--- src/rtl/core_fetch.sv ---
// Instruction fetch stage for the 8085-style core: runs the byte-wide memory
// read cycle, owns the PC and presents whole instructions to execute.
module core_fetch #(
    parameter int unsigned          DATASIZE = 8,
    parameter int unsigned          ADDRSIZE = 16,
    parameter logic [ADDRSIZE-1:0]  RESETPC  = ADDRSIZE'(0)
) (
    input  logic                clk,
    input  logic                rst,
    output logic [ADDRSIZE-1:0] addr,
    output logic                rd_n,
    input  logic                ready,
    input  logic [DATASIZE-1:0] din,
    output logic                ival,
    input  logic                iack,
    output logic [DATASIZE-1:0] iopc,
    output logic [DATASIZE-1:0] iop1,
    output logic [DATASIZE-1:0] iop2,
    output logic [1:0]          ilen,
    output logic [ADDRSIZE-1:0] ipc,
    input  logic                pcwr,
    input  logic [ADDRSIZE-1:0] pcdat,
    output logic [ADDRSIZE-1:0] pc
);

    localparam logic [1:0] ST_T1   = 2'd0;
    localparam logic [1:0] ST_T2   = 2'd1;
    localparam logic [1:0] ST_T3   = 2'd2;
    localparam logic [1:0] ST_HOLD = 2'd3;

    logic [1:0]          state_q, state_d;
    logic [ADDRSIZE-1:0] pc_q, pc_d;
    logic [ADDRSIZE-1:0] addr_q, addr_d;
    logic [ADDRSIZE-1:0] ipc_q, ipc_d;
    logic                rd_n_q, rd_n_d;
    logic                ival_q, ival_d;
    logic [DATASIZE-1:0] iopc_q, iopc_d;
    logic [DATASIZE-1:0] iop1_q, iop1_d;
    logic [DATASIZE-1:0] iop2_q, iop2_d;
    logic [1:0]          ilen_q, ilen_d;
    logic [1:0]          cnt_q, cnt_d;

    logic [1:0]          dec_len_c;
    logic [1:0]          cur_len_c;
    logic [1:0]          cnt_inc_c;
    logic [ADDRSIZE-1:0] pc_inc_c;

    // Instruction length from the opcode byte; anything unlisted is one byte.
    always_comb begin
        dec_len_c = 2'd1;
        casez (din[7:0])
            8'b00??0001,
            8'b001??010,
            8'b11???010,
            8'b11000011,
            8'b11???100,
            8'b11001101: dec_len_c = 2'd3;
            8'b00???110,
            8'b11???110,
            8'b11010011,
            8'b11011011: dec_len_c = 2'd2;
            default:     dec_len_c = 2'd1;
        endcase
    end

    assign cnt_inc_c = cnt_q + 2'd1;
    assign pc_inc_c  = pc_q + ADDRSIZE'(1);
    assign cur_len_c = (cnt_q == 2'd0) ? dec_len_c : ilen_q;

    always_comb begin
        state_d = state_q;
        pc_d    = pc_q;
        addr_d  = addr_q;
        ipc_d   = ipc_q;
        rd_n_d  = rd_n_q;
        ival_d  = ival_q;
        iopc_d  = iopc_q;
        iop1_d  = iop1_q;
        iop2_d  = iop2_q;
        ilen_d  = ilen_q;
        cnt_d   = cnt_q;

        case (state_q)
            ST_T1: begin
                state_d = ST_T2;
                rd_n_d  = 1'b0;
            end
            ST_T2: begin
                if (ready) begin
                    state_d = ST_T3;
                end
            end
            ST_T3: begin
                case (cnt_q)
                    2'd0:    iopc_d = din;
                    2'd1:    iop1_d = din;
                    default: iop2_d = din;
                endcase
                if (cnt_q == 2'd0) begin
                    ipc_d  = pc_q;
                    ilen_d = dec_len_c;
                end
                pc_d   = pc_inc_c;
                rd_n_d = 1'b1;
                cnt_d  = cnt_inc_c;
                if (cnt_inc_c == cur_len_c) begin
                    state_d = ST_HOLD;
                    ival_d  = 1'b1;
                end else begin
                    state_d = ST_T1;
                    addr_d  = pc_inc_c;
                end
            end
            default: begin
                // No prefetch: the next opcode read starts only after acceptance.
                if (iack) begin
                    state_d = ST_T1;
                    ival_d  = 1'b0;
                    cnt_d   = 2'd0;
                    addr_d  = pc_q;
                end
            end
        endcase

        // A PC load overrides everything, abandoning any partial fetch.
        if (pcwr) begin
            state_d = ST_T1;
            pc_d    = pcdat;
            addr_d  = pcdat;
            cnt_d   = 2'd0;
            ival_d  = 1'b0;
            rd_n_d  = 1'b1;
        end
    end

    always_ff @(posedge clk or negedge rst) begin
        if (!rst) begin
            state_q <= ST_T1;
            pc_q    <= RESETPC;
            addr_q  <= RESETPC;
            ipc_q   <= RESETPC;
            rd_n_q  <= 1'b1;
            ival_q  <= 1'b0;
            iopc_q  <= '0;
            iop1_q  <= '0;
            iop2_q  <= '0;
            ilen_q  <= 2'd0;
            cnt_q   <= 2'd0;
        end else begin
            state_q <= state_d;
            pc_q    <= pc_d;
            addr_q  <= addr_d;
            ipc_q   <= ipc_d;
            rd_n_q  <= rd_n_d;
            ival_q  <= ival_d;
            iopc_q  <= iopc_d;
            iop1_q  <= iop1_d;
            iop2_q  <= iop2_d;
            ilen_q  <= ilen_d;
            cnt_q   <= cnt_d;
        end
    end

    assign addr = addr_q;
    assign rd_n = rd_n_q;
    assign ival = ival_q;
    assign iopc = iopc_q;
    assign iop1 = iop1_q;
    assign iop2 = iop2_q;
    assign ilen = ilen_q;
    assign ipc  = ipc_q;
    assign pc   = pc_q;

endmodule

--- config.mk ---
export PLATFORM = ihp-sg13g2
export DESIGN_NAME = core_fetch
export DESIGN_NICKNAME = d
export VERILOG_FILES = /design/src/rtl/core_fetch.sv
export SDC_FILE = /design/constraint.sdc
export NUM_CORES = 1
export LEC_CHECK = 0
export ABC_AREA = 1
export BUFFER_PORTS_ARGS = -buffer_cell sg13g2_buf_2
export CORE_AREA = 24 24 157 147
export CTS_CLUSTER_DIAMETER = 60
export DETAILED_ROUTE_END_ITERATION = 6
export DIE_AREA = 0 0 181 171
export HOLD_SLACK_MARGIN = 0.1
export PLACE_DENSITY = 0.72
export SLEW_MARGIN = 20
export SYNTH_ARGS = -nofsm -noshare
export SYNTH_HDL_FRONTEND = slang
export SYNTH_SLANG_ARGS = --single-unit
--- constraint.sdc ---
create_clock -name clk -period 3.3 [get_ports clk]
set_input_delay 0.495 -clock clk [delete_from_list [all_inputs] [get_ports clk]]
set_output_delay 0.495 -clock clk [all_outputs]
set_load 0.005 [all_outputs]
--- ihp-sg13g2_excerpts/config.mk ---
# Excerpt of ihp-sg13g2/config.mk
# The design's config.mk overrides what is set with ?=.
export DONT_USE_CELLS += \
sg13g2_lgcp_1 \
sg13g2_sighold \
sg13g2_slgcp_1 \
sg13g2_dfrbp_2
export IO_PLACER_V ?= Metal2
export IO_PLACER_H ?= Metal3
export MIN_ROUTING_LAYER    ?= Metal2
export MAX_ROUTING_LAYER    ?= Metal5
--- ihp-sg13g2_excerpts/tech.lef ---
# Excerpt of ihp-sg13g2/lef/sg13g2_tech.lef
LAYER Metal1
  TYPE ROUTING ;
  DIRECTION HORIZONTAL ;
  PITCH 0.42 ;
  WIDTH 0.16 ;
END Metal1
LAYER Metal2
  TYPE ROUTING ;
  DIRECTION VERTICAL ;
  PITCH 0.48 ;
  WIDTH 0.20 ;
END Metal2
LAYER Metal3
  TYPE ROUTING ;
  DIRECTION HORIZONTAL ;
  PITCH 0.42 ;
  WIDTH 0.20 ;
END Metal3
LAYER Metal4
  TYPE ROUTING ;
  DIRECTION VERTICAL ;
  PITCH 0.48 ;
  WIDTH 0.20 ;
END Metal4
LAYER Metal5
  TYPE ROUTING ;
  DIRECTION HORIZONTAL ;
  PITCH 0.42 ;
  WIDTH 0.20 ;
END Metal5
# Excerpt of ihp-sg13g2/lef/sg13g2_stdcell.lef
SITE CoreSite
  CLASS CORE ;
  SIZE 0.48 BY 3.78 ;
END CoreSite
--- ihp-sg13g2_excerpts/setRC.tcl ---
# Excerpt of ihp-sg13g2/setRC.tcl
# Resistance in kohm and capacitance in pF, per um of wire. Final timing uses extracted values instead.
set_layer_rc -layer Metal2 -resistance 2.53519E-03 -capacitance 1.69121E-04
set_layer_rc -layer Metal3 -resistance 1.54329E-03 -capacitance 1.82832E-04
set_layer_rc -layer Metal4 -resistance 6.31424E-04 -capacitance 1.66454E-04
set_layer_rc -layer Metal5 -resistance 6.84051E-04 -capacitance 8.57431E-05
set_wire_rc -signal -resistance 2.07259E-03 -capacitance 1.73072E-04
set_wire_rc -clock -resistance 2.48603E-03 -capacitance 1.44812E-04
--- ihp-sg13g2_excerpts/cells.lib ---
/* Excerpt of the cell library that the flow read, with its values unchanged. Cells: for some kinds
   of gate, the type with the most instances after synthesis. Some cells of the worst setup path
   after synthesis are included. Some of that path's arcs have their delay table, in full. The other
   tables are samples, cut to their first index points. Other cells, attributes and tables are
   omitted. */
/* ihp-sg13g2/lib/sg13g2_stdcell_typ_1p20V_25C.lib */
library (sg13g2_stdcell_typ_1p20V_25C) {
  delay_model : table_lookup;
  capacitive_load_unit (1,pf);
  leakage_power_unit : "1pW";
  time_unit : "1ns";
  voltage_unit : "1V";
  input_threshold_pct_fall : 50;
  input_threshold_pct_rise : 50;
  nom_temperature : 25;
  nom_voltage : 1.2;
  output_threshold_pct_fall : 50;
  output_threshold_pct_rise : 50;
  slew_lower_threshold_pct_fall : 20;
  slew_lower_threshold_pct_rise : 20;
  slew_upper_threshold_pct_fall : 80;
  slew_upper_threshold_pct_rise : 80;
  operating_conditions (sg13g2_stdcell_typ_1p20V_25C) {
    process : 1;
    temperature : 25;
    voltage : 1.2;
  }
  lu_table_template (TIMING_DELAY_7x7ds1) {
    variable_1 : input_net_transition;
    variable_2 : total_output_net_capacitance;
  }
  power_lut_template (passive_POWER_7x1ds1) {
    variable_1 : input_transition_time;
  }
  cell (sg13g2_dfrbpq_1) {
    area : 48.9888;
    cell_leakage_power : 510.516;
    pin (Q) {
      direction : "output";
      function : "IQ";
    }
    pin (CLK) {
      direction : "input";
      capacitance : 0.00276968;
      internal_power () {
        rise_power (passive_POWER_7x1ds1) {
          index_1 ("0.0186, 0.0966");
          values ( \
            "0.0110468, 0.0106605" \
          );
        }
      }
    }
    pin (D) {
      direction : "input";
      capacitance : 0.00141962;
    }
    pin (RESET_B) {
      direction : "input";
      capacitance : 0.00508666;
    }
    ff (IQ,IQN) {
      clear : "RESET_B'";
      clocked_on : "CLK";
      next_state : "D";
    }
  }
  cell (sg13g2_inv_1) {
    area : 5.4432;
    pin (Y) {
      direction : "output";
      function : "!(A)";
      timing () {
        related_pin : "A";
        timing_sense : negative_unate;
        timing_type : combinational;
        cell_rise (TIMING_DELAY_7x7ds1) {
          index_1 ("0.0186, 0.0966, 0.174, 0.3294, 0.6408, 1.263, 2.5074");
          index_2 ("0.001, 0.0234, 0.039, 0.0648, 0.108, 0.18, 0.3");
          values ( \
            "0.0205647, 0.0848969, 0.128137, 0.199515, 0.318905, 0.518173, 0.849492", \
            "0.0398334, 0.127379, 0.172342, 0.243951, 0.363448, 0.563548, 0.894211", \
            "0.0494593, 0.16103, 0.211237, 0.285953, 0.405855, 0.604919, 0.93662", \
            "0.06145, 0.213087, 0.276414, 0.363301, 0.491278, 0.693125, 1.02497", \
            "0.0755205, 0.288689, 0.374069, 0.487653, 0.64212, 0.86334, 1.20383", \
            "0.0904964, 0.386189, 0.508826, 0.663145, 0.869187, 1.1435, 1.52963", \
            "0.103076, 0.507299, 0.680755, 0.904929, 1.19043, 1.56201, 2.05537" \
          );
        }
      }
    }
    pin (A) {
      direction : "input";
      capacitance : 0.00286745;
    }
  }
  cell (sg13g2_nand2_1) {
    area : 7.2576;
    cell_leakage_power : 81.2456;
    pin (Y) {
      direction : "output";
      function : "!(A*B)";
    }
    pin (A) {
      direction : "input";
      capacitance : 0.00288593;
    }
    pin (B) {
      direction : "input";
      capacitance : 0.00297812;
    }
  }
  cell (sg13g2_nor2_2) {
    area : 10.8864;
    pin (Y) {
      direction : "output";
      function : "!(A+B)";
      timing () {
        related_pin : "B";
        timing_sense : negative_unate;
        timing_type : combinational;
        cell_fall (TIMING_DELAY_7x7ds1) {
          index_1 ("0.0186, 0.0966, 0.174, 0.3294, 0.6408, 1.263, 2.5074");
          index_2 ("0.001, 0.0234, 0.039, 0.0648, 0.108, 0.18, 0.3");
          values ( \
            "0.0197571, 0.0476104, 0.0650549, 0.0937577, 0.141823, 0.221673, 0.354802", \
            "0.0386333, 0.0870498, 0.10944, 0.141944, 0.191559, 0.271936, 0.405015", \
            "0.0485818, 0.112864, 0.141504, 0.180362, 0.23623, 0.320312, 0.454285", \
            "0.060578, 0.150354, 0.188545, 0.239802, 0.308881, 0.40617, 0.549165", \
            "0.0757694, 0.202549, 0.257308, 0.327136, 0.420615, 0.5438, 0.714947", \
            "0.0931214, 0.270547, 0.349765, 0.451501, 0.580804, 0.751288, 0.973879", \
            "0.108972, 0.352664, 0.46555, 0.612956, 0.803258, 1.04346, 1.35258" \
          );
        }
      }
    }
    pin (A) {
      direction : "input";
      capacitance : 0.00580332;
    }
    pin (B) {
      direction : "input";
      capacitance : 0.00560432;
    }
  }
  cell (sg13g2_o21ai_1) {
    area : 9.072;
    cell_leakage_power : 126.64;
    pin (Y) {
      direction : "output";
      function : "!((A1+A2)*B1)";
      timing () {
        related_pin : "A2";
        timing_sense : negative_unate;
        timing_type : combinational;
        cell_fall (TIMING_DELAY_7x7ds1) {
          index_1 ("0.0186, 0.0966, 0.174, 0.3294, 0.6408, 1.263, 2.5074");
          index_2 ("0.001, 0.0234, 0.039, 0.0648, 0.108, 0.18, 0.3");
          values ( \
            "0.0393224, 0.133673, 0.19786, 0.304057, 0.481726, 0.777599, 1.27088", \
            "0.0625656, 0.168741, 0.233757, 0.340186, 0.518086, 0.81456, 1.30742", \
            "0.0752713, 0.197652, 0.26575, 0.373535, 0.551716, 0.848064, 1.34173", \
            "0.0903018, 0.244209, 0.320506, 0.435625, 0.617644, 0.914489, 1.40805", \
            "0.105905, 0.314431, 0.408094, 0.540585, 0.739224, 1.04678, 1.54334", \
            "0.119384, 0.412472, 0.536391, 0.703169, 0.938571, 1.28172, 1.80436", \
            "0.127418, 0.532428, 0.707497, 0.935265, 1.23622, 1.65535, 2.25106" \
          );
        }
      }
    }
    pin (A1) {
      direction : "input";
      capacitance : 0.00337155;
    }
    pin (A2) {
      direction : "input";
      capacitance : 0.0033406;
    }
    pin (B1) {
      direction : "input";
      capacitance : 0.00320963;
    }
  }
}
; The excerpt's cells in the synthesized netlist
[synth_cells_by_type]
columns = cell_type, count, area_um2
row1 = nand2_1, 105, 762.0
row2 = dfrbpq_1, 80, 3919.1
row3 = o21ai_1, 56, 508.0
row4 = inv_1, 36, 196.0
row5 = nor2_2, 1, 10.9
row6 = types not in the excerpt (18), 102, 1106.2
row7 = all cells, 380, 6502.2

; Worst setup path after synthesis, arc by arc
; OpenSTA, ideal clock, no wires.
[synth_launch]
path_type = input to register
port_arrival_ns = 0.4950
[synth_arcs]
columns = cell_type, pins, edges, input_transition_ns, output_load_pF, cell_delay_ns
row1 = inv_1, A to Y, rise to fall, 0.0000, 0.0217, 0.0578
row2 = nor3_1, B to Y, fall to rise, 0.0670, 0.0052, 0.1246
row3 = nor2b_1, B_N to Y, rise to rise, 0.1090, 0.0035, 0.1237
row4 = o21ai_1, A2 to Y, rise to fall, 0.0545, 0.0030, 0.0591
row5 = a21oi_1, A1 to Y, fall to rise, 0.0452, 0.0023, 0.0633
row6 = nand2b_1, A_N to Y, rise to rise, 0.0510, 0.0060, 0.0806
row7 = nand2_1, A to Y, rise to fall, 0.0440, 0.0060, 0.0599
row8 = nand2_1, A to Y, fall to rise, 0.0503, 0.0031, 0.0381
row9 = nand3_1, C to Y, rise to fall, 0.0371, 0.0085, 0.1090
row10 = inv_1, A to Y, fall to rise, 0.0974, 0.0087, 0.0703
row11 = nor2_2, B to Y, rise to fall, 0.0575, 0.0337, 0.0804
row12 = inv_2, A to Y, fall to rise, 0.0700, 0.0214, 0.0657
row13 = buf_4, A to X, rise to rise, 0.0584, 0.0293, 0.1154
row14 = nand2_1, A to Y, rise to fall, 0.0473, 0.0055, 0.0588
row15 = nand2_2, A to Y, fall to rise, 0.0483, 0.0014, 0.0282
[synth_capture]
arrival_time_ns = 1.6300
required_ns = 3.1846
slack_ns = 1.5545

==> metrics <==
outcome=complete, but fails checks; failing checks=max-fanout violations; IO Port Bufs=104; total congestion overflow=0; Worst Setup End Kind=register; tap cells=0; vias in the first global route=3,116; sequential area share after synthesis=60.27%; HP Class=register to register; # fillers=914; highest clock rate=505.5 MHz; CP Max Fanout=5; final core utilization=50.59%; IO Count=105; Worst-Skew Late Latency=0.33 ns; syn_nets=409; most frequent cells in the layout=nand2_1 (105), buf_2 (104), dfrbpq_1 (80); Crit path buffers/inverters=0; final worst path period share=59.94%; CTS root buffer=buf_4; count of cell types in the netlist=23; crit-path most repeated cell=nand2_2; Via-to-Cell Ratio=5.985; Setup Buffers After CTS=0; Primary FF master, synth=dfrbpq_1; final setup violation count=0; CTS tree=done; final hold violation count=0; largest net degree at the start of global routing=17; Clk pin slew, worst setup/hold paths=0.03 ns; All-Layer GR Usage=6.421%; Cells after Synth=380; Post-Syn Area=6503 um2; Avg WL per Cell=28.93 um; slowest stage delay, CP=0.31 ns; CTS Sinks=80; Startpoint Class=register; vias=3,094; slowest CP cell=nand4_1; maxcap violations=0; 1st-iter DRT viols=141; WP data arrival=2.19 ns; cell family with most CP delay=simple AND/OR/NAND/NOR gates; share of layout cells above drive strength 1=26.31%; FF+latch count, synth=80; DIE WIDTH=181 um; Peak supply drop=3.581 mV; CTS max path bufs=2; final non-filler cell total=517; synth warn=1; max-fanout violation count=1; Initial Utilization=41.74%; commonest non-fill, non-tap cell in the layout=nand2_1; cts repair resizes=0; Leakage Power=523.5 nW; Worst slew margin=87.01%; Critical Path RT=3.51 ns; DP Cell Count=500; drt drc=0; Core Area=15,580 um2; total die area=30,950 um2; setup repair after global routing missed its margin=no; clk_skew=0.006840 ns; fin crit period=1.978 ns; area of the multi-input gates=2192 um2; Crit Path Class=register to register; worst path cell trace=nand2_2 > nor3_2 > nand4_1 > nor3_2 > nand4_1 > nor3_2 > nand2_2 > nand2_1 > nand3_1 > nand2_2 > nand2_2 > nand2_2; H-Tree Depth=4; post-route ant nets=0; area grow syn2layout=21.21%; Tightest Pin Transition=0.3257 ns; TritonRoute pass-1 iters=4; Hold-fix buffers, CTS=0; Sequential Area=3919 um2; Syn Area/Cell=17.11 um2; setup TNS=0 ns; post-DP HPWL=12,150 um; # rows=31; total routed wirelength=14,960 um; Max Transition Viols Final=0; initial antenna violation count=0; cell area power density=444.3 nW/um2; first-pass GRT wire length=22,130 um; diode count=0; Final nets=548; CTS Buf Count=17; Die Height=171 um; routability cong.=0.5293
==> kinds of logic (layout without fill, tap and decap cells) <==
logic type | after synthesis | after routing | synth area share (%)
simple gates | 157 | 157 | 19.56
buf+inv | 53 | 190 | 6.027
mux | 4 | 4 | 1.116
flops | 80 | 80 | 60.27
compound gates | 79 | 79 | 11.46
xor+xnor | 7 | 7 | 1.563
==> final timing paths <==
kind | startpoint | endpoint | slack, ns | depth (start not counted)
max | pc[0] | addr[15] | 1.32 | 12
min | ipc[12] | ipc[12] | 0.29 | 2
max reg2reg | pc[0] | addr[15] | 1.32 | 12
min reg2reg | ipc[12] | ipc[12] | 0.29 | 2
max in group asynchronous | rst | iop2[0] | 2.14 | 4
min in group asynchronous | rst | ipc[9] | 0.40 | 1
==> power by group <==
| group | total [mW] | internal [mW] | switching, mW |
|---|---|---|---|
| clock network | 0.611 | 0.365 | 0.246 |
| registers | 2.02 | 1.86 | 0.160 |
| logic | 0.867 | 0.390 | 0.476 |
| total | 3.50 | 2.62 | 0.883 |
==> layout make-up <==
| type | count | share of cell area, % |
|---|---|---|
| Sequential cell | 80 | 49.72 |
| Multi-Input combinational cell | 247 | 27.81 |
| Inverter | 39 | 2.762 |
| Clock buffer | 17 | 4.972 |
| Timing Repair Buffer | 134 | 14.73 |
==> registers in the layout (all words and copies together) (netlist names), 2 cells and up <==
name,cells
addr,16
cnt_q,2
ilen,2
iop1,8
iop2,8
iopc,8
ipc,16
pc,16
state_q,2
==> per-layer routing <==
metal / GRT usage, % / up-vias / wire (um) / part of all wire, %
Metal4: 0.1770 / 2 / 433 / 2.9
Metal5: 0 / - / 0 / 0
Metal2: 16.30 / 1432 / 8036 / 54
Metal1: - / 1590 / - / -
Metal3: 10.02 / 70 / 6485 / 43
==> worst reg2reg max path: cells and delay by family, from the launching register on <==
kind | cells | stage delay, ns
flip-flops | 1 | 0.23
AND/OR/NAND/NOR | 12 | 1.62
==> Yosys cell counts, drive strengths merged (3+ instances only) <==
| master | number | area [um2] |
|---|---|---|
| nand2b | 3 | 27.22 |
| o21ai | 56 | 508.0 |
| nand2 | 113 | 849.1 |
| a22oi | 16 | 173.6 |
| xnor2 | 6 | 87.09 |
| dfrbpq | 80 | 3919 |
| a21oi | 7 | 63.50 |
| nor2 | 11 | 83.46 |
| inv | 39 | 217.7 |
| nand3 | 13 | 117.9 |
| buf | 14 | 174.2 |
| nor3 | 7 | 85.28 |
| nand4 | 6 | 65.32 |
| mux2 | 4 | 72.58 |
==> metrics by stage <==
stage / instance area [um2] / worst slack (ns) / power, mW / hold WS [ns]
detailed placement: 7490 / 1.014 / 2.926 / 0.2802
global placement: 7490 / 1.212 / 2.898 / 0.2755
global route: 7882 / 1.089 / 3.700 / 0.3038
CTS: 7882 / 1.346 / 3.541 / 0.2902
finish: 7882 / 1.322 / 3.502 / 0.2869
floorplan: 6503 / 1.555 / 2.437 / 0.2637
Power figures use the tool's default switching activity.
